The PDK used here is ASAP7 with modified .lib files: the timing, capacitance and power values were changed, while the .lef, .gds and wire RC files are unchanged. All results below are for the modified .lib, and differ from what the original PDK gives.

==> src/rtl/hyp_sched.sv <==
// Two-requester round-robin hypotenuse engine, floor(sqrt(x^2+y^2)) via shift-add squaring + restoring root.
// Result 3W+1 edges after accept; held in DONE until res_ready, no new requests accepted meanwhile.
module hyp_sched #(
    parameter int W = 8
) (
    input  logic         clk,
    input  logic         rst_n,
    input  logic         req0_valid,
    output logic         req0_ready,
    input  logic [W-1:0] req0_x,
    input  logic [W-1:0] req0_y,
    input  logic         req1_valid,
    output logic         req1_ready,
    input  logic [W-1:0] req1_x,
    input  logic [W-1:0] req1_y,
    output logic         res_valid,
    input  logic         res_ready,
    output logic [W:0]   res_data,
    output logic         res_id,
    output logic         busy
);
    // sum padded to an even width so the root consumes exactly two bits per step
    localparam int SW = 2 * W + 2;
    localparam int CW = $clog2(W + 1);

    typedef enum logic [2:0] {IDLE, SQX, SQY, ROOT, DONE} state_t;

    state_t        state, state_nx;
    logic [CW-1:0] cnt;
    logic [W-1:0]  op_x, op_y, op_cur, op_shr;
    logic [SW-1:0] sum, rem, rem_sh, trial, addend;
    logic [W:0]    root, root_nx;
    logic          cur_id, last_grant;
    logic          grant0, grant1, accept, rem_ge;

    always_ff @(posedge clk or negedge rst_n) begin
        if (!rst_n) state <= IDLE;
        else        state <= state_nx;
    end

    always_comb begin
        state_nx = state;
        grant0   = 1'b0;
        grant1   = 1'b0;
        case (state)
            IDLE: begin
                grant0 = req0_valid && (!req1_valid || last_grant);
                grant1 = req1_valid && (!req0_valid || !last_grant);
                if (grant0 || grant1) state_nx = SQX;
            end
            SQX:     if (cnt == CW'(W - 1)) state_nx = SQY;
            SQY:     if (cnt == CW'(W - 1)) state_nx = ROOT;
            ROOT:    if (cnt == CW'(W))     state_nx = DONE;
            DONE:    if (res_ready)         state_nx = IDLE;
            default: state_nx = IDLE;
        endcase
    end

    assign req0_ready = grant0;
    assign req1_ready = grant1;
    assign accept     = grant0 | grant1;
    assign busy       = (state != IDLE);

    // squaring step: add op<<cnt when bit cnt of the operand is set
    assign op_cur = (state == SQX) ? op_x : op_y;
    assign op_shr = op_cur >> cnt;
    assign addend = {{(SW - W){1'b0}}, op_cur} << cnt;

    // root step: bring down the next two radicand bits, try (2*root)*2+1
    assign rem_sh  = {rem[SW-3:0], sum[SW-1:SW-2]};
    assign trial   = {{(SW - W - 3){1'b0}}, root, 2'b01};
    assign rem_ge  = (rem_sh >= trial);
    assign root_nx = {root[W-1:0], rem_ge};

    always_ff @(posedge clk or negedge rst_n) begin
        if (!rst_n) begin
            cnt        <= '0;
            op_x       <= '0;
            op_y       <= '0;
            sum        <= '0;
            rem        <= '0;
            root       <= '0;
            cur_id     <= 1'b0;
            last_grant <= 1'b1;
            res_valid  <= 1'b0;
            res_data   <= '0;
            res_id     <= 1'b0;
        end else begin
            case (state)
                IDLE: begin
                    if (accept) begin
                        op_x       <= grant1 ? req1_x : req0_x;
                        op_y       <= grant1 ? req1_y : req0_y;
                        cur_id     <= grant1;
                        last_grant <= grant1;
                        sum        <= '0;
                        rem        <= '0;
                        root       <= '0;
                        cnt        <= '0;
                    end
                end
                SQX, SQY: begin
                    if (op_shr[0]) sum <= sum + addend;
                    cnt <= (cnt == CW'(W - 1)) ? '0 : cnt + CW'(1);
                end
                ROOT: begin
                    rem  <= rem_ge ? (rem_sh - trial) : rem_sh;
                    root <= root_nx;
                    sum  <= sum << 2;
                    cnt  <= cnt + CW'(1);
                    if (cnt == CW'(W)) begin
                        res_data  <= root_nx;
                        res_id    <= cur_id;
                        res_valid <= 1'b1;
                    end
                end
                DONE: begin
                    if (res_ready) res_valid <= 1'b0;
                end
                default: ;
            endcase
        end
    end
endmodule

==> config.mk <==
export PLATFORM = asap7
export DESIGN_NAME = hyp_sched
export DESIGN_NICKNAME = d
export VERILOG_FILES = /design/src/rtl/hyp_sched.sv
export SDC_FILE = /design/constraint.sdc
export NUM_CORES = 1
export LEC_CHECK = 0
export ABC_AREA = 1
export BC_NLDM_LIB_FILES = /design/modified/asap7sc7p5t_AO_RVT_FF_nldm_211120.lib /design/modified/asap7sc7p5t_INVBUF_RVT_FF_nldm_220122.lib /design/modified/asap7sc7p5t_OA_RVT_FF_nldm_211120.lib /design/modified/asap7sc7p5t_SIMPLE_RVT_FF_nldm_211120.lib /design/modified/asap7sc7p5t_SEQ_RVT_FF_nldm_220123.lib
export BUFFER_PORTS_ARGS = -buffer_cell BUFx2_ASAP7_75t_R
export CAP_MARGIN = 20
export CORE_MARGIN = 1
export CORE_UTILIZATION = 62
export CORNER = BC
export DETAILED_ROUTE_END_ITERATION = 7
export GPL_TIMING_DRIVEN = 0
export MAX_ROUTING_LAYER = M5
export PLACE_DENSITY = 0.87
export REMOVE_ABC_BUFFERS = 1
export SLEW_MARGIN = 20
export SYNTH_ARGS = -nofsm -noshare
export SYNTH_HDL_FRONTEND = slang
export SYNTH_SLANG_ARGS = --single-unit
==> constraint.sdc <==
# times in ps, capacitances in fF
create_clock -name clk -period 530 [get_ports clk]
set_clock_uncertainty 10 [all_clocks]
set_input_delay 53 -clock clk [delete_from_list [all_inputs] [get_ports clk]]
set_output_delay 53 -clock clk [all_outputs]
set_load 2 [all_outputs]
==> asap7_excerpts/config.mk <==
# From asap7/config.mk (excerpt)
# A value set with ?= is a default, which the design's own settings replace.
export DONT_USE_CELLS          = *x1p*_ASAP7* *xp*_ASAP7*
export DONT_USE_CELLS          += SDF* ICG*
export PLACE_DENSITY ?= 0.60
export MIN_ROUTING_LAYER       ?= M2
export MIN_CLK_ROUTING_LAYER   ?= M4
export MAX_ROUTING_LAYER       ?= M7
==> asap7_excerpts/tech.lef <==
# From asap7/lef/asap7_tech_1x_201209.lef (excerpt)
LAYER M1
  TYPE ROUTING ;
  DIRECTION VERTICAL ;
  PITCH 0.036 ;
  WIDTH 0.018 ;
END M1
LAYER M2
  TYPE ROUTING ;
  DIRECTION HORIZONTAL ;
  WIDTH 0.018 ;
  PITCH 0.045 0.036 ;
END M2
LAYER M3
  TYPE ROUTING ;
  DIRECTION VERTICAL ;
  PITCH 0.036 ;
  WIDTH 0.018 ;
END M3
LAYER M4
  TYPE ROUTING ;
  DIRECTION HORIZONTAL ;
  PITCH 0.048 ;
  WIDTH 0.024 ;
END M4
LAYER M5
  TYPE ROUTING ;
  DIRECTION VERTICAL ;
  PITCH 0.048 ;
  WIDTH 0.024 ;
END M5
LAYER M6
  TYPE ROUTING ;
  DIRECTION HORIZONTAL ;
  PITCH 0.064 ;
  WIDTH 0.032 ;
END M6
LAYER M7
  TYPE ROUTING ;
  DIRECTION VERTICAL ;
  PITCH 0.064 ;
  WIDTH 0.032 ;
  TYPE ROUTING ;
  DIRECTION VERTICAL ;
END M7
# From asap7/lef/asap7sc7p5t_28_R_1x_220121a.lef (excerpt)
SITE asap7sc7p5t
  CLASS CORE ;
  SIZE 0.054 BY 0.270 ;
END asap7sc7p5t
==> asap7_excerpts/setRC.tcl <==
# From asap7/setRC.tcl (excerpt)
# kohm/um and fF/um, for estimates until the routed wires are extracted.
set_layer_rc -layer M2 -resistance 4.62311E-02 -capacitance 1.84542E-01
set_layer_rc -layer M3 -resistance 3.63251E-02 -capacitance 1.53955E-01
set_layer_rc -layer M4 -resistance 2.03083E-02 -capacitance 1.89434E-01
set_layer_rc -layer M5 -resistance 1.93005E-02 -capacitance 1.71593E-01
set_layer_rc -layer M6 -resistance 1.18619E-02 -capacitance 1.76146E-01
set_layer_rc -layer M7 -resistance 1.25311E-02 -capacitance 1.47030E-01
set_wire_rc -signal -resistance 3.23151E-02 -capacitance 1.73323E-01
set_wire_rc -clock -resistance 5.13971E-02 -capacitance 1.44549E-01
==> asap7_excerpts/modified/cells.lib <==
/* modified .lib (not the original values) */
/* An excerpt, not the whole library; the values are the modified ones that the flow read. It holds,
   for a selection of cell families, the type with the most total area after synthesis (run 1). It
   also covers part of the worst setup path after layout (run 1). Some of that path's arcs have
   their delay table, with only the index points near the path's slews and loads. Of an arc's
   conditions, only those that set its delay on the path are kept. The other tables are samples, cut
   to their first index points. All files have the units and conditions of the first. Other cells,
   attributes and tables are omitted. */
/* /design/modified/asap7sc7p5t_AO_RVT_FF_nldm_211120.lib (modified) */
library (asap7sc7p5t_AO_RVT_FF_nldm_211120) {
  delay_model : table_lookup;
  capacitive_load_unit (1,ff);
  leakage_power_unit : "1pW";
  time_unit : "1ps";
  voltage_unit : "1V";
  nom_voltage : 0.77;
  lu_table_template (delay_template_7x7_x1) {
    variable_1 : input_net_transition;
    variable_2 : total_output_net_capacitance;
  }
  power_lut_template (power_template_7x7_x1) {
    variable_1 : input_transition_time;
    variable_2 : total_output_net_capacitance;
  }
  cell (AOI21x1_ASAP7_75t_R) {
    area : 0.11664;
    leakage_power () {
      value : 82.4085;
    }
    pin (Y) {
      direction : output;
      function : "(!A1 * !B) + (!A2 * !B)";
      max_capacitance : 23.04;
      timing () {
        related_pin : "A1";
        timing_sense : negative_unate;
        timing_type : combinational;
        cell_rise (delay_template_7x7_x1) {
          index_1 ("5, 10, 20");
          index_2 ("0.36, 0.72");
          values ( \
            "6.0875, 7.14446", \
            "7.04652, 8.22153", \
            "8.3586, 9.71157" \
          );
        }
      }
      internal_power () {
        related_pin : "B";
        when : "(!A1 * !A2)";
        rise_power (power_template_7x7_x1) {
          index_1 ("5, 10, 20");
          index_2 ("0.36, 0.72, 1.44");
          values ( \
            "0.224112, 0.227412, 0.230841", \
            "0.22034, 0.222171, 0.2254", \
            "0.22327, 0.223924, 0.225099" \
          );
        }
      }
    }
    pin (A1) {
      direction : input;
      capacitance : 1.07862;
      rise_capacitance : 1.06425;
      fall_capacitance : 1.07862;
    }
    pin (A2) {
      direction : input;
      capacitance : 0.9481;
      rise_capacitance : 0.947291;
      fall_capacitance : 0.9481;
    }
    pin (B) {
      direction : input;
      capacitance : 1.08021;
      rise_capacitance : 1.08021;
      fall_capacitance : 1.07804;
    }
  }
}
/* /design/modified/asap7sc7p5t_INVBUF_RVT_FF_nldm_220122.lib (modified) */
library (asap7sc7p5t_INVBUF_RVT_FF_nldm_211120) {
  lu_table_template (delay_template_7x7_x1) {
    variable_1 : input_net_transition;
    variable_2 : total_output_net_capacitance;
  }
  cell (BUFx2_ASAP7_75t_R) {
    area : 0.0729;
    leakage_power () {
      value : 93.9369;
    }
    pin (Y) {
      direction : output;
      function : "A";
      max_capacitance : 92.16;
      timing () {
        related_pin : "A";
        timing_sense : positive_unate;
        timing_type : combinational;
        cell_rise (delay_template_7x7_x1) {
          index_1 ("5, 10, 20");
          index_2 ("1.44, 2.88");
          values ( \
            "16.8112, 19.841", \
            "18.8313, 21.8533", \
            "22.4111, 25.4143" \
          );
        }
      }
    }
    pin (A) {
      direction : input;
      capacitance : 0.525108;
      rise_capacitance : 0.525108;
      fall_capacitance : 0.524802;
    }
  }
  cell (INVx1_ASAP7_75t_R) {
    area : 0.04374;
    leakage_power () {
      value : 27.0714;
    }
    pin (Y) {
      direction : output;
      function : "!A";
      max_capacitance : 46.08;
      timing () {
        related_pin : "A";
        timing_sense : negative_unate;
        timing_type : combinational;
        cell_rise (delay_template_7x7_x1) {
          index_1 ("40, 80");
          index_2 ("11.52, 23.04");
          values ( \
            "63.7742, 105.699", \
            "82.974, 125.046" \
          );
        }
      }
    }
    pin (A) {
      direction : input;
      capacitance : 0.663205;
      rise_capacitance : 0.663168;
      fall_capacitance : 0.663205;
    }
  }
  cell (INVx3_ASAP7_75t_R) {
    area : 0.0729;
    pin (Y) {
      direction : output;
      function : "!A";
      max_capacitance : 92.16;
      timing () {
        related_pin : "A";
        timing_sense : negative_unate;
        timing_type : combinational;
        cell_fall (delay_template_7x7_x1) {
          index_1 ("40, 80, 160, 320");
          index_2 ("23.04, 46.08, 92.16");
          values ( \
            "44.7313, 69.151, 118.986", \
            "58.2669, 87.328, 136.942", \
            "76.0732, 114.361, 172.902", \
            "98.0703, 149.65, 226.117" \
          );
        }
      }
    }
    pin (A) {
      direction : input;
      capacitance : 1.90067;
      rise_capacitance : 1.89991;
      fall_capacitance : 1.90067;
    }
  }
}
/* /design/modified/asap7sc7p5t_OA_RVT_FF_nldm_211120.lib (modified) */
library (asap7sc7p5t_OA_RVT_FF_nldm_211120) {
  lu_table_template (delay_template_7x7_x1) {
    variable_1 : input_net_transition;
    variable_2 : total_output_net_capacitance;
  }
  power_lut_template (power_template_7x7_x1) {
    variable_1 : input_transition_time;
    variable_2 : total_output_net_capacitance;
  }
  cell (OAI21x1_ASAP7_75t_R) {
    area : 0.11664;
    leakage_power () {
      value : 76.0069;
    }
    pin (Y) {
      direction : output;
      function : "(!A1 * !A2) + (!B)";
      max_capacitance : 46.08;
      timing () {
        related_pin : "B";
        timing_sense : negative_unate;
        timing_type : combinational;
        when : "(!A1 * A2)";
        cell_fall (delay_template_7x7_x1) {
          index_1 ("10, 20, 40");
          index_2 ("0.72, 1.44");
          values ( \
            "9.10741, 10.9597", \
            "11.3138, 13.7345", \
            "14.1631, 17.3234" \
          );
        }
      }
      internal_power () {
        related_pin : "B";
        when : "(!A1 * A2)";
        rise_power (power_template_7x7_x1) {
          index_1 ("5, 10, 20");
          index_2 ("0.72, 1.44");
          values ( \
            "0.318315, 0.32447", \
            "0.310941, 0.314655", \
            "0.311029, 0.313848" \
          );
        }
      }
    }
    pin (A1) {
      direction : input;
      capacitance : 1.17725;
      rise_capacitance : 1.17725;
      fall_capacitance : 1.16367;
    }
    pin (A2) {
      direction : input;
      capacitance : 1.02497;
      rise_capacitance : 1.02373;
      fall_capacitance : 1.02497;
    }
    pin (B) {
      direction : input;
      capacitance : 1.30995;
      rise_capacitance : 1.30936;
      fall_capacitance : 1.30995;
    }
  }
}
/* /design/modified/asap7sc7p5t_SIMPLE_RVT_FF_nldm_211120.lib (modified) */
library (asap7sc7p5t_SIMPLE_RVT_FF_nldm_250407) {
  lu_table_template (delay_template_7x7) {
    variable_1 : input_net_transition;
    variable_2 : total_output_net_capacitance;
  }
  cell (AND3x1_ASAP7_75t_R) {
    area : 0.08748;
    cell_leakage_power : 114.778;
    leakage_power () {
      value : 114.778;
    }
    pin (Y) {
      direction : output;
      function : "(A * B * C)";
      max_capacitance : 46.08;
      timing () {
        related_pin : "B";
        timing_sense : positive_unate;
        timing_type : combinational;
        cell_rise (delay_template_7x7) {
          index_1 ("20, 40, 80");
          index_2 ("11.52, 23.04");
          values ( \
            "70.8973, 113.784", \
            "75.2927, 118.198", \
            "81.2332, 124.368" \
          );
        }
      }
    }
    pin (A) {
      direction : input;
      capacitance : 0.535724;
      rise_capacitance : 0.534986;
      fall_capacitance : 0.535724;
    }
    pin (B) {
      direction : input;
      capacitance : 0.502207;
      rise_capacitance : 0.502207;
      fall_capacitance : 0.493046;
    }
    pin (C) {
      direction : input;
      capacitance : 0.529242;
      rise_capacitance : 0.529242;
      fall_capacitance : 0.519452;
    }
  }
  cell (MAJx2_ASAP7_75t_R) {
    area : 0.13122;
    cell_leakage_power : 225.051;
    leakage_power () {
      value : 225.051;
    }
    pin (Y) {
      direction : output;
      function : "(A * B) + (A * C) + (B * C)";
      max_capacitance : 92.16;
      timing () {
        related_pin : "A";
        timing_sense : positive_unate;
        timing_type : combinational;
        cell_rise (delay_template_7x7) {
          index_1 ("5, 10");
          index_2 ("1.44, 2.88, 5.76");
          values ( \
            "17.918, 20.6902, 25.4325", \
            "19.4753, 22.2432, 26.974" \
          );
        }
      }
    }
    pin (A) {
      direction : input;
      capacitance : 0.514869;
      rise_capacitance : 0.514869;
      fall_capacitance : 0.514631;
    }
    pin (B) {
      direction : input;
      capacitance : 0.975546;
      rise_capacitance : 0.966927;
      fall_capacitance : 0.975546;
    }
    pin (C) {
      direction : input;
      capacitance : 0.840107;
      rise_capacitance : 0.838118;
      fall_capacitance : 0.840107;
    }
  }
  cell (NAND2x1_ASAP7_75t_R) {
    area : 0.08748;
    cell_leakage_power : 70.8321;
    leakage_power () {
      value : 70.8321;
    }
    pin (Y) {
      direction : output;
      function : "(!A) + (!B)";
      max_capacitance : 46.08;
      timing () {
        related_pin : "A";
        timing_sense : negative_unate;
        timing_type : combinational;
        cell_rise (delay_template_7x7) {
          index_1 ("5, 10, 20");
          index_2 ("0.72, 1.44");
          values ( \
            "11.0896, 13.9528", \
            "13.4334, 16.3137", \
            "17.5808, 21.008" \
          );
        }
      }
    }
    pin (A) {
      direction : input;
      capacitance : 0.971082;
      rise_capacitance : 0.971082;
      fall_capacitance : 0.940779;
    }
    pin (B) {
      direction : input;
      capacitance : 0.972495;
      rise_capacitance : 0.971046;
      fall_capacitance : 0.972495;
    }
  }
  cell (NOR2x1_ASAP7_75t_R) {
    area : 0.08748;
    cell_leakage_power : 52.7538;
    leakage_power () {
      value : 52.7538;
    }
    pin (Y) {
      direction : output;
      function : "(!A * !B)";
      max_capacitance : 46.08;
      timing () {
        related_pin : "A";
        timing_sense : negative_unate;
        timing_type : combinational;
        cell_rise (delay_template_7x7) {
          index_1 ("5, 10, 20");
          index_2 ("0.72, 1.44, 2.88");
          values ( \
            "9.47291, 12.1103, 17.2688", \
            "11.1745, 13.896, 19.0803", \
            "13.3666, 16.6115, 22.372" \
          );
        }
      }
    }
    pin (A) {
      direction : input;
      capacitance : 1.08944;
      rise_capacitance : 1.05275;
      fall_capacitance : 1.08944;
    }
    pin (B) {
      direction : input;
      capacitance : 1.10419;
      rise_capacitance : 1.10419;
      fall_capacitance : 1.10223;
    }
  }
  cell (OR2x2_ASAP7_75t_R) {
    area : 0.08748;
    cell_leakage_power : 167.674;
    leakage_power () {
      value : 167.674;
    }
    pin (Y) {
      direction : output;
      function : "(A) + (B)";
      max_capacitance : 92.16;
      timing () {
        related_pin : "B";
        timing_sense : positive_unate;
        timing_type : combinational;
        cell_rise (delay_template_7x7) {
          index_1 ("80, 160");
          index_2 ("1.44, 2.88");
          values ( \
            "34.5336, 37.7844", \
            "42.929, 46.5316" \
          );
        }
      }
    }
    pin (A) {
      direction : input;
      capacitance : 0.424848;
      rise_capacitance : 0.415518;
      fall_capacitance : 0.424848;
    }
    pin (B) {
      direction : input;
      capacitance : 0.423311;
      rise_capacitance : 0.423311;
      fall_capacitance : 0.422889;
    }
  }
  cell (TIEHIx1_ASAP7_75t_R) {
    area : 0.04374;
    cell_leakage_power : 1.41835;
    leakage_power () {
      value : 1.41835;
    }
    pin (H) {
      direction : output;
      function : "1";
    }
  }
  cell (XOR2x2_ASAP7_75t_R) {
    area : 0.16038;
    cell_leakage_power : 211.345;
    leakage_power () {
      value : 211.345;
    }
    pin (Y) {
      direction : output;
      function : "(A * !B) + (!A * B)";
      max_capacitance : 92.16;
      timing () {
        related_pin : "A";
        timing_sense : non_unate;
        timing_type : combinational;
        cell_rise (delay_template_7x7) {
          index_1 ("5, 10, 20");
          index_2 ("1.44, 2.88");
          values ( \
            "20.185, 22.444", \
            "21.4671, 23.7298", \
            "23.697, 25.9616" \
          );
        }
      }
    }
    pin (A) {
      direction : input;
      capacitance : 0.816577;
      rise_capacitance : 0.75335;
      fall_capacitance : 0.816577;
    }
    pin (B) {
      direction : input;
      capacitance : 0.887027;
      rise_capacitance : 0.887027;
      fall_capacitance : 0.881664;
    }
  }
}
/* /design/modified/asap7sc7p5t_SEQ_RVT_FF_nldm_220123.lib (modified) */
library (asap7sc7p5t_SEQ_RVT_FF_nldm_220123) {
  lu_table_template (delay_template_7x7) {
    variable_1 : input_net_transition;
    variable_2 : total_output_net_capacitance;
  }
  power_lut_template (passive_power_template_7x1) {
    variable_1 : input_transition_time;
  }
  cell (DFFASRHQNx1_ASAP7_75t_R) {
    area : 0.37908;
    leakage_power () {
      value : 217.365;
    }
    pin (QN) {
      direction : output;
      function : "IQN";
      max_capacitance : 46.08;
      timing () {
        related_pin : "CLK";
        timing_sense : non_unate;
        timing_type : rising_edge;
        cell_fall (delay_template_7x7) {
          index_1 ("10, 20, 40, 80");
          index_2 ("2.88, 5.76");
          values ( \
            "70.51, 84.5704", \
            "74.6047, 88.6658", \
            "80.6456, 94.7181", \
            "88.6928, 102.759" \
          );
        }
      }
    }
    pin (CLK) {
      direction : input;
      capacitance : 0.513215;
      rise_capacitance : 0.513215;
      fall_capacitance : 0.513017;
      internal_power () {
        when : "(!D * !RESETN * !SETN * !QN)";
        rise_power (passive_power_template_7x1) {
          index_1 ("5, 10");
          values ( \
            "0.27429, 0.270321" \
          );
        }
      }
    }
    pin (D) {
      direction : input;
      capacitance : 0.635898;
      rise_capacitance : 0.635898;
      fall_capacitance : 0.632921;
    }
    pin (RESETN) {
      direction : input;
      capacitance : 0.818967;
      rise_capacitance : 0.818967;
      fall_capacitance : 0.816309;
    }
    pin (SETN) {
      direction : input;
      capacitance : 1.18775;
      rise_capacitance : 1.18535;
      fall_capacitance : 1.18775;
    }
    ff (IQN,IQNN) {
      clear : "!SETN";
      clocked_on : "CLK";
      next_state : "!D";
      preset : "!RESETN";
    }
  }
}
(results with the modified .lib)
== The excerpt's cells in the synthesized netlist (run 1) ==
{| class="wikitable"
|+ Instances and area
! cell type !! count !! area of all instances (um2)
|-
| DFFASRHQNx1 || 79 || 29.947
|-
| AOI21x1 || 115 || 13.414
|-
| OAI21x1 || 72 || 8.398
|-
| INVx1 || 131 || 5.730
|-
| NOR2x1 || 62 || 5.424
|-
| NAND2x1 || 52 || 4.549
|-
| XOR2x2 || 27 || 4.330
|-
| BUFx2 || 41 || 2.989
|-
| AND3x1 || 18 || 1.575
|-
| MAJx2 || 5 || 0.656
|-
| OR2x2 || 4 || 0.350
|-
| INVx3 || 1 || 0.073
|-
| TIEHIx1 || 1 || 0.044
|-
| types not in the excerpt (26) || 260 || 30.735
|-
| total || 868 || 108.213
|}

== Worst setup path after layout (run 1), arc by arc ==
Loads are pin plus wire capacitance. Wire resistance can move a delay away from a plain table lookup.

* Path type: register to register
* Launch clock arrival: 66.0 ps

{| class="wikitable"
|+ Arc by arc
! cell type !! arc !! transitions !! input wire delay (ps) !! input slew (ps) !! fanout !! output load (fF) !! cell delay (ps)
|-
| DFFASRHQNx1 || CLK -> QN || rise -> fall || 0.0 || 27.8 || 5 || 5.50 || 89.4
|-
| INVx2 || A -> Y || fall -> rise || 0.4 || 59.4 || 14 || 10.82 || 46.7
|-
| AND3x1 || B -> Y || rise -> rise || 1.5 || 65.4 || 18 || 14.89 || 90.3
|-
| INVx3 || A -> Y || rise -> fall || 2.8 || 136.1 || 28 || 27.74 || 76.1
|-
| AND2x2 || B -> Y || fall -> fall || 2.2 || 109.5 || 17 || 10.63 || 66.0
|-
| INVx1 || A -> Y || fall -> rise || 0.8 || 47.3 || 9 || 11.69 || 66.7
|-
| OR2x2 || B -> Y || rise -> rise || 3.3 || 108.9 || 1 || 1.33 || 37.3
|-
| OAI21x1 || B -> Y || rise -> fall || 0.0 || 13.2 || 1 || 0.69 || 9.7
|}

* Arrival: 559.4 ps
* Data required time: 579.2 ps
* Slack: 19.8 ps

(results with the modified .lib)
==> impl_metrics.tcl, run 1 <==
set metrics [dict create \
    synthArstFlopShare 1.00 \
    start_util 0.634 \
    setup_viol 0 \
    slew_violations 0 \
    whs_ps 3.08 \
    critPathArrivalTime_ps 559 \
    area_growth_pct 11.0 \
    fmax_mhz 1960 \
    route.m4.wl_um 205 \
    r2r_end "rem[15]" \
    ys.flop_type "DFFASRHQNx1" \
    finalCritPeriodShare 0.963 \
    dieWidth_um 15.2 \
    wl_m2_um 755 \
    drive_gt1_frac 0.236 \
    synth.area.top_cells "DFFASRHQNx1 (28%), AOI21x1 (12%), OAI21x1 (7.8%)" \
    core.rowCount 48 \
    crit_fanout 28 \
    finalHoldViolations 0 \
    hpwl_mm 1.57 \
    grt_overflow_total 0 \
    dr.pass1.iters 4 \
    crit_type "register to register" \
    drtIter0Drc 169 \
    dpl_cell_area_um2 115 \
    worstHoldPathCells 3 \
    fin_nets 1039 \
    viasPerCell 7.29 \
    reg2reg_from "state[1]" \
    synth_top_cell_area_share 0.277 \
    routabilityCongestion 0.663 \
    worstRegToRegCells 7 \
    yosysSeqAreaShare 0.277 \
    hold_start "req0_y[5]" \
    synth_warnings 1 \
    ant_nets 0 \
    multi_input_area_um2 67.2 \
    synth.cell_area_um2 108 \
    detail_route.wl_per_cell_um 1.90 \
    setup_ws_ps 19.8 \
    fillers 823 \
    hold-path-endpoint "op_y[5]" \
    cts_max_path_buffers 2 \
    final-seq-area_um2 29.9 \
    max_slew_margin 0.438 \
    die-area_um2 231 \
    drt_wl_total_mm 2.09 \
    final_area_um2 120 \
    rsz0062_at_grt "false" \
    clock_latency_ps 66 \
    grt_start_max_net_pins 39 \
    m3WireLength_mm 1.09 \
    grt_first_pass_wirelength_mm 3.45 \
    min_path_type "input port to register" \
    yosys.area.top_type "DFFASRHQNx1" \
    ys_seq_elements 79 \
    cts_tree "done" \
    drc_errors 0 \
    layout_min_cycle_time_ps 510 \
    cts.reportedPaths.clkPinSlew_ps 28 \
    cp-start-kind "register" \
    portBuffers 50 \
    cts_sinks 79 \
    clockRootBuffer "BUFx4" \
    dieHeight_um 15.2 \
    via_count 8029 \
    regToRegSetupSlack_ps 20 \
    numCtsBuffers 9 \
    yosys-top-cells-count "INVx1 (131), AOI21x1 (115), DFFASRHQNx1 (79)" \
    netlist_instances 868 \
    top_layer_used "M5" \
    first_global_vias 7310 \
    io_pins 51 \
    max_cap_violations 0 \
    dp_slack_ps -53.3 \
    htree_num_levels 3 \
    worst_pin_slew_ps 180 \
    post-synth-top-count-cell "INVx1" \
    crit_path_end_kind "register" \
    tns_ps 0 \
    num_antenna_cells 0 \
    grt.total_usage 0.148 \
    core-area_um2 171 \
    status "finished clean" \
    synth.distinct_cells 39 \
    cp.required_ps 579 \
    avgSynthCellArea_um2 0.125 \
]
-- cell usage in the layout, fill, tap and decap left out, types with 21 or more instances in the layout --
cell           n
INVx1        127
AOI21x1      115
BUFx2         85
DFFASRHQNx1   79
TIEHIx1       79
AO21x1        75
OAI21x1       72
NOR2x1        63
NAND2x1       52
OA21x2        28
XOR2x2        27
OAI22x1       21
-- cell type report --
class | count | area share
sequential | 79 | 0.249
tie | 79 | 0.0288
clock buffer | 10 | 0.00862
multi-input combinational | 593 | 0.560
timing repair buffer | 96 | 0.0664
tap | 96 | 0.0233
clock inverter | 6 | 0.00874
inverter | 143 | 0.0549
-- worst max-delay path by stage --
stage              end  startpoint  slack [ps]  depth (start not counted)
6_report       rem[15]    state[1]          20                          7
5_1_grt         sum[0]    state[0]           3                         12
4_1_cts        sum[15]      cnt[3]           6                         14
3_5_place_dp   sum[11]      cnt[2]         -53                         13
3_3_place_gp   rem[15]    state[1]        -204                          7
2_1_floorplan   sum[0]    state[1]         -97                         10
-- worst max-delay path: stages (launching register included) --
cell and delay (ps):
DFFASRHQNx1 89, INVx2 47, AND3x1 90, INVx3 76, AND2x2 66, INVx1 67, OR2x2 37, OAI21x1 10
-- cell families (layout without fill, tap and decap cells) --
| group | Yosys count | in the layout | share of synthesized area |
|---|---|---|---|
| buffers and inverters | 196 | 255 | 0.103 |
| XOR/XNOR | 37 | 37 | 0.0548 |
| AO/OA/AOI/OAI | 361 | 361 | 0.382 |
| adder cells (fa/ha/maj) | 6 | 6 | 0.00795 |
| flip-flops | 79 | 79 | 0.277 |
| AND/OR/NAND/NOR | 188 | 189 | 0.176 |
| other | 1 | 79 | 0.000404 |
-- per-layer routing --
layer / up-vias / GRT usage
M2: 4431 / 0.268
M5: 0 / 0.0265
M3: 467 / 0.237
M1: 3092 / -
M7: - / -
M4: 39 / 0.0204
M6: 0 / -
-- per-stage QoR --
step / instances / util
2_1_floorplan: 893 / -
3_3_place_gp: 1039 / 0.664
3_5_place_dp: 1045 / 0.672
4_1_cts: 1097 / 0.700
5_1_grt: 1102 / 0.703
6_report: 1102 / 0.703
-- registers in the layout (all words and copies together), names as in the netlist --
name and cells:
res_valid 1, cnt 4, cur_id 1, res_data 9
state 3, root 9, op_y 8, op_x 8
sum 18, rem 16, last_grant 1, res_id 1
-- what timing repair did --
action                     CTS  global route
gates resized for setup      4             3
setup buffers                2             2
hold endpoints to repair    31             2
cloned                       0             1
hold buffers                34             2
setup endpoints to repair   40            13
Power of run 1 is not shown: default switching activity piles up to over one toggle a cycle in this logic, so the estimate is an artifact.
==> inputs of run 2 (changes only) <==
--- a/config.mk
+++ b/config.mk
@@ -10,12 +10,12 @@
 export BUFFER_PORTS_ARGS = -buffer_cell BUFx2_ASAP7_75t_R
 export CAP_MARGIN = 20
 export CORE_MARGIN = 1
-export CORE_UTILIZATION = 62
+export CORE_UTILIZATION = 30
 export CORNER = BC
 export DETAILED_ROUTE_END_ITERATION = 7
 export GPL_TIMING_DRIVEN = 0
 export MAX_ROUTING_LAYER = M5
-export PLACE_DENSITY = 0.87
+export PLACE_DENSITY = 0.51
 export REMOVE_ABC_BUFFERS = 1
 export SLEW_MARGIN = 20
 export SYNTH_ARGS = -nofsm -noshare
(results with the modified .lib)
==> impl_metrics.tcl, run 2 (synthesis results as in run 1) <==
set metrics [dict create \
    slowest_delay_ps 95 \
    cp.required_ps 583 \
    route.m4.wl_um 77 \
    critPathArrivalTime_ps 561 \
    max_cap_violations 0 \
    numCtsBuffers 9 \
    io_pins 51 \
    via_count 7839 \
    portBuffers 50 \
    dieHeight_um 21.0 \
    largest_register_ffs 18 \
    final-seq-area_um2 29.9 \
    drc_errors 0 \
    cts_tree "done" \
    finalCritPeriodShare 0.960 \
    crit_path_end_kind "register" \
    final_area_um2 122 \
    grt_start_max_net_pins 32 \
    htree_num_levels 3 \
    tns_ps 0 \
    fin_nets 1041 \
    routabilityCongestion 0.595 \
    grt_first_pass_wirelength_mm 3.76 \
    dpl_cell_area_um2 116 \
    layout_min_cycle_time_ps 509 \
    viasPerCell 6.83 \
    finalHoldViolations 0 \
    m3WireLength_mm 1.20 \
    top_layer_used "M5" \
    cp-start-kind "register" \
    num_antenna_cells 0 \
    drive_gt1_frac 0.240 \
    grt_overflow_total 0 \
    grt.total_usage 0.0867 \
    drtIter0Drc 99 \
    die-area_um2 441 \
    first_global_vias 7468 \
    clockRootBuffer "BUFx4" \
    crit_type "register to register" \
    fillers 1854 \
    dr.pass1.iters 4 \
    final_common_cell "INVx1" \
    status "finished clean" \
    cts_sinks 79 \
    cts.reportedPaths.clkPinSlew_ps 30 \
    final_cell_mix "INVx1 (127), AOI21x1 (115), BUFx2 (89), DFFASRHQNx1 (79), TIEHIx1 (79)" \
    max_slew_margin 0.398 \
    wl_m2_um 997 \
    drt_wl_total_mm 2.31 \
    whs_ps 7.51 \
    ant_nets 0 \
    clock_latency_ps 68 \
    core.rowCount 70 \
    worstPathCellList "BUFx6f > AND3x1 > INVx2 > AO21x1 > NAND2x1 > AND2x2 > INVx1 > AOI21x1 > BUFx6f > INVx2 > AO21x1 > OA21x2" \
    slew_violations 0 \
    area_growth_pct 12.4 \
    detail_route.wl_per_cell_um 2.01 \
    cts_max_path_buffers 2 \
    fmax_mhz 1970 \
    dp_slack_ps -61.5 \
    start_util 0.302 \
    rsz0062_at_grt "true" \
    hpwl_mm 1.74 \
    dieWidth_um 21.0 \
    crit_fanout 21 \
    setup_ws_ps 21.2 \
    setup_viol 0 \
    multi_input_area_um2 67.4 \
    top_regs "sum (18), rem (16)" \
    core-area_um2 358 \
    worst_pin_slew_ps 193 \
    min_path_type "input port to register" \
    top_register "sum" \
    cpMaxStageDelayCell "DFFASRHQNx1" \
]
## run 2: worst max-delay path: cells and delay by family (launching register included)
kind	cells	cell delay, ps
and+or+nand+nor	3	101
AOI/OAI and AO/OA	4	147
buffers and inverters	5	138
DFF	1	95
## run 2: through the flow
step                std cells   util
floorplan                 893      -
global placement         1083  0.320
detailed placement       1089  0.324
CTS                      1148  0.339
global route             1148  0.339
finish                   1148  0.339
## run 2: final cells by class
type	count	area share
well taps	140	0.0336
multi-input cells	593	0.555
inverters	143	0.0542
clock buffers	10	0.00815
flip-flops and latches	79	0.246
tie cells	79	0.0284
repair buffers	98	0.0662
clock inverters	6	0.00863
## run 2: repair_timing
item	in CTS	in global routing
setup buffers	3	0
gates resized for setup	4	5
pin swaps	1	0
hold buffers	39	0
setup endpoints to repair	32	11
endpoints found under the hold margin	37	0
gates cloned	1	0
## run 2: final timing paths
check / from / slack [ps] / endpoint / cells past startpoint
max in group asynchronous: rst_n / 452 / last_grant / 4
worst min-delay path: res_ready / 8 / res_valid / 4
worst min register to register: res_valid / 43 / res_valid / 1
min in group asynchronous: rst_n / 12 / root[4] / 4
worst max-delay path: state[1] / 21 / sum[0] / 12
worst max register to register: state[1] / 21 / sum[0] / 12
## run 2: layer usage
layer	track usage	up-vias
M2	0.156	4507
M1	-	3094
M3	0.140	194
M6	-	0
M4	0.0136	44
M5	0.0115	0
M7	-	-
Power of run 2 is left out for the same reason.
==> inputs of run 3 (changes only) <==
--- a/config.mk
+++ b/config.mk
@@ -10,13 +10,14 @@
 export BUFFER_PORTS_ARGS = -buffer_cell BUFx2_ASAP7_75t_R
 export CAP_MARGIN = 20
 export CORE_MARGIN = 1
-export CORE_UTILIZATION = 30
+export CORE_UTILIZATION = 40
 export CORNER = BC
 export DETAILED_ROUTE_END_ITERATION = 7
 export GPL_TIMING_DRIVEN = 0
 export MAX_ROUTING_LAYER = M5
-export PLACE_DENSITY = 0.51
+export PLACE_DENSITY = 0.63
 export REMOVE_ABC_BUFFERS = 1
+export SKIP_CTS_REPAIR_TIMING = 1
 export SLEW_MARGIN = 20
 export SYNTH_ARGS = -nofsm -noshare
 export SYNTH_HDL_FRONTEND = slang
==> constraint.sdc (replaced) <==
# times in ps, capacitances in fF
create_clock -name clk -period 510 [get_ports clk]
set_clock_uncertainty 10 [all_clocks]
set_input_delay 51 -clock clk [delete_from_list [all_inputs] [get_ports clk]]
set_output_delay 51 -clock clk [all_outputs]
set_load 2 [all_outputs]
(results with the modified .lib)
==> impl_metrics.tcl, run 3 (synthesis results as in run 1) <==
set metrics [dict create \
    status "finished clean" \
    grt_start_max_net_pins 37 \
    clock_latency_ps 67 \
    viasPerCell 6.70 \
    cp_top_family "compound AO/OA/AOI/OAI gates" \
    largest_register_ffs 18 \
    slowest_delay_ps 126 \
    cts.reportedPaths.clkPinSlew_ps 28 \
    post-route-util 0.466 \
    top_regs "sum (18), rem (16)" \
    crit_path_end_kind "register" \
    ant_nets 0 \
    final_common_cell "INVx1" \
    htree_num_levels 3 \
    grt.total_usage 0.0990 \
    setup_viol 0 \
    detail_route.wl_per_cell_um 1.84 \
    cts_max_path_buffers 2 \
    start_util 0.407 \
    whs_ps 6.84 \
    cpMaxStageDelayCell "DFFASRHQNx1" \
    crit_type "register to register" \
    grt_overflow_total 0 \
    drtIter0Drc 159 \
    core-area_um2 266 \
    rsz0062_at_grt "false" \
    portBuffers 50 \
    die-area_um2 340 \
    max_slew_margin 0.410 \
    via_count 7775 \
    dr.pass1.iters 3 \
    drt_wl_total_mm 2.14 \
    clockRootBuffer "BUFx4" \
    crit_fanout 19 \
    first_global_vias 6952 \
    dieWidth_um 18.4 \
    cts_sinks 79 \
    critPathArrivalTime_ps 526 \
    core.rowCount 60 \
    hpwl_mm 1.64 \
    cp_num_buf_inv 1 \
    dieHeight_um 18.4 \
    top_register "sum" \
    layout_min_cycle_time_ps 487 \
    min_path_type "input port to register" \
    final_cell_mix "INVx1 (127), AOI21x1 (115), BUFx2 (100), DFFASRHQNx1 (79), TIEHIx1 (79)" \
    worstPathCellList "INVx3 > AOI21x1 > NAND2x1 > AOI21x1 > AOI211x1 > XOR2x2 > AOI21x1 > NAND2x1 > AOI21x1 > NOR2x1 > AOI21x1 > OAI21x1 > AOI21x1" \
    worst_pin_slew_ps 189 \
    fin_nets 1073 \
    fmax_mhz 2060 \
    finalCritPeriodShare 0.954 \
    finalHoldViolations 0 \
    area_growth_pct 14.5 \
    tns_ps 0 \
    cpMostUsedCell "AOI21x1" \
    io_pins 51 \
    cts_tree "done" \
    slew_violations 0 \
    num_antenna_cells 0 \
    routabilityCongestion 0.618 \
    grt_first_pass_wirelength_mm 3.42 \
    numCtsBuffers 9 \
    cp-start-kind "register" \
    drive_gt1_frac 0.263 \
    max_cap_violations 0 \
    cp.required_ps 549 \
    drc_errors 0 \
]
-- run 3: worst min-delay path: cells and delay by family --
family          cells  cell delay, ps
compound gates      1               7
buf+inv             3              47
-- run 3: metal layers --
layer / routed length, um / global-route usage
M5: 36 / 0.0158
M4: 99 / 0.0132
M2: 893 / 0.185
M7: 0 / -
M3: 1110 / 0.155
M6: 0 / -
-- run 3: cell type report --
type / instances / area (um^2)
repair buffers: 130 / 11.2
clock inverters: 6 / 0.875
tie cells: 79 / 3.46
multi-input cells: 593 / 67.4
fillers: 1426 / 142
clock buffers: 10 / 0.991
well taps: 120 / 3.50
inverters: 143 / 6.56
flip-flops and latches: 79 / 29.9
-- run 3: through the flow --
stage,cell area (um^2),instances,setup slack (ps)
3_3_place_gp,114,1063,-233
4_1_cts,118,1087,-81.9
5_1_grt,124,1160,0.163
3_5_place_dp,116,1071,-76.6
6_report,124,1160,23.4
2_1_floorplan,107,893,-117
-- run 3: final timing paths --
| check | start | end | slack, ps | cells after the start |
|---|---|---|---|---|
| max in group asynchronous | rst_n | last_grant | 431 | 4 |
| worst max register to register | cnt[0] | sum[11] | 23 | 13 |
| worst min register to register | res_valid | res_valid | 43 | 1 |
| min in group asynchronous | rst_n | rem[7] | 10 | 4 |
| worst max-delay path | cnt[0] | sum[11] | 23 | 13 |
| worst min-delay path | res_ready | res_valid | 7 | 4 |
Power of run 3 is left out for the same reason.
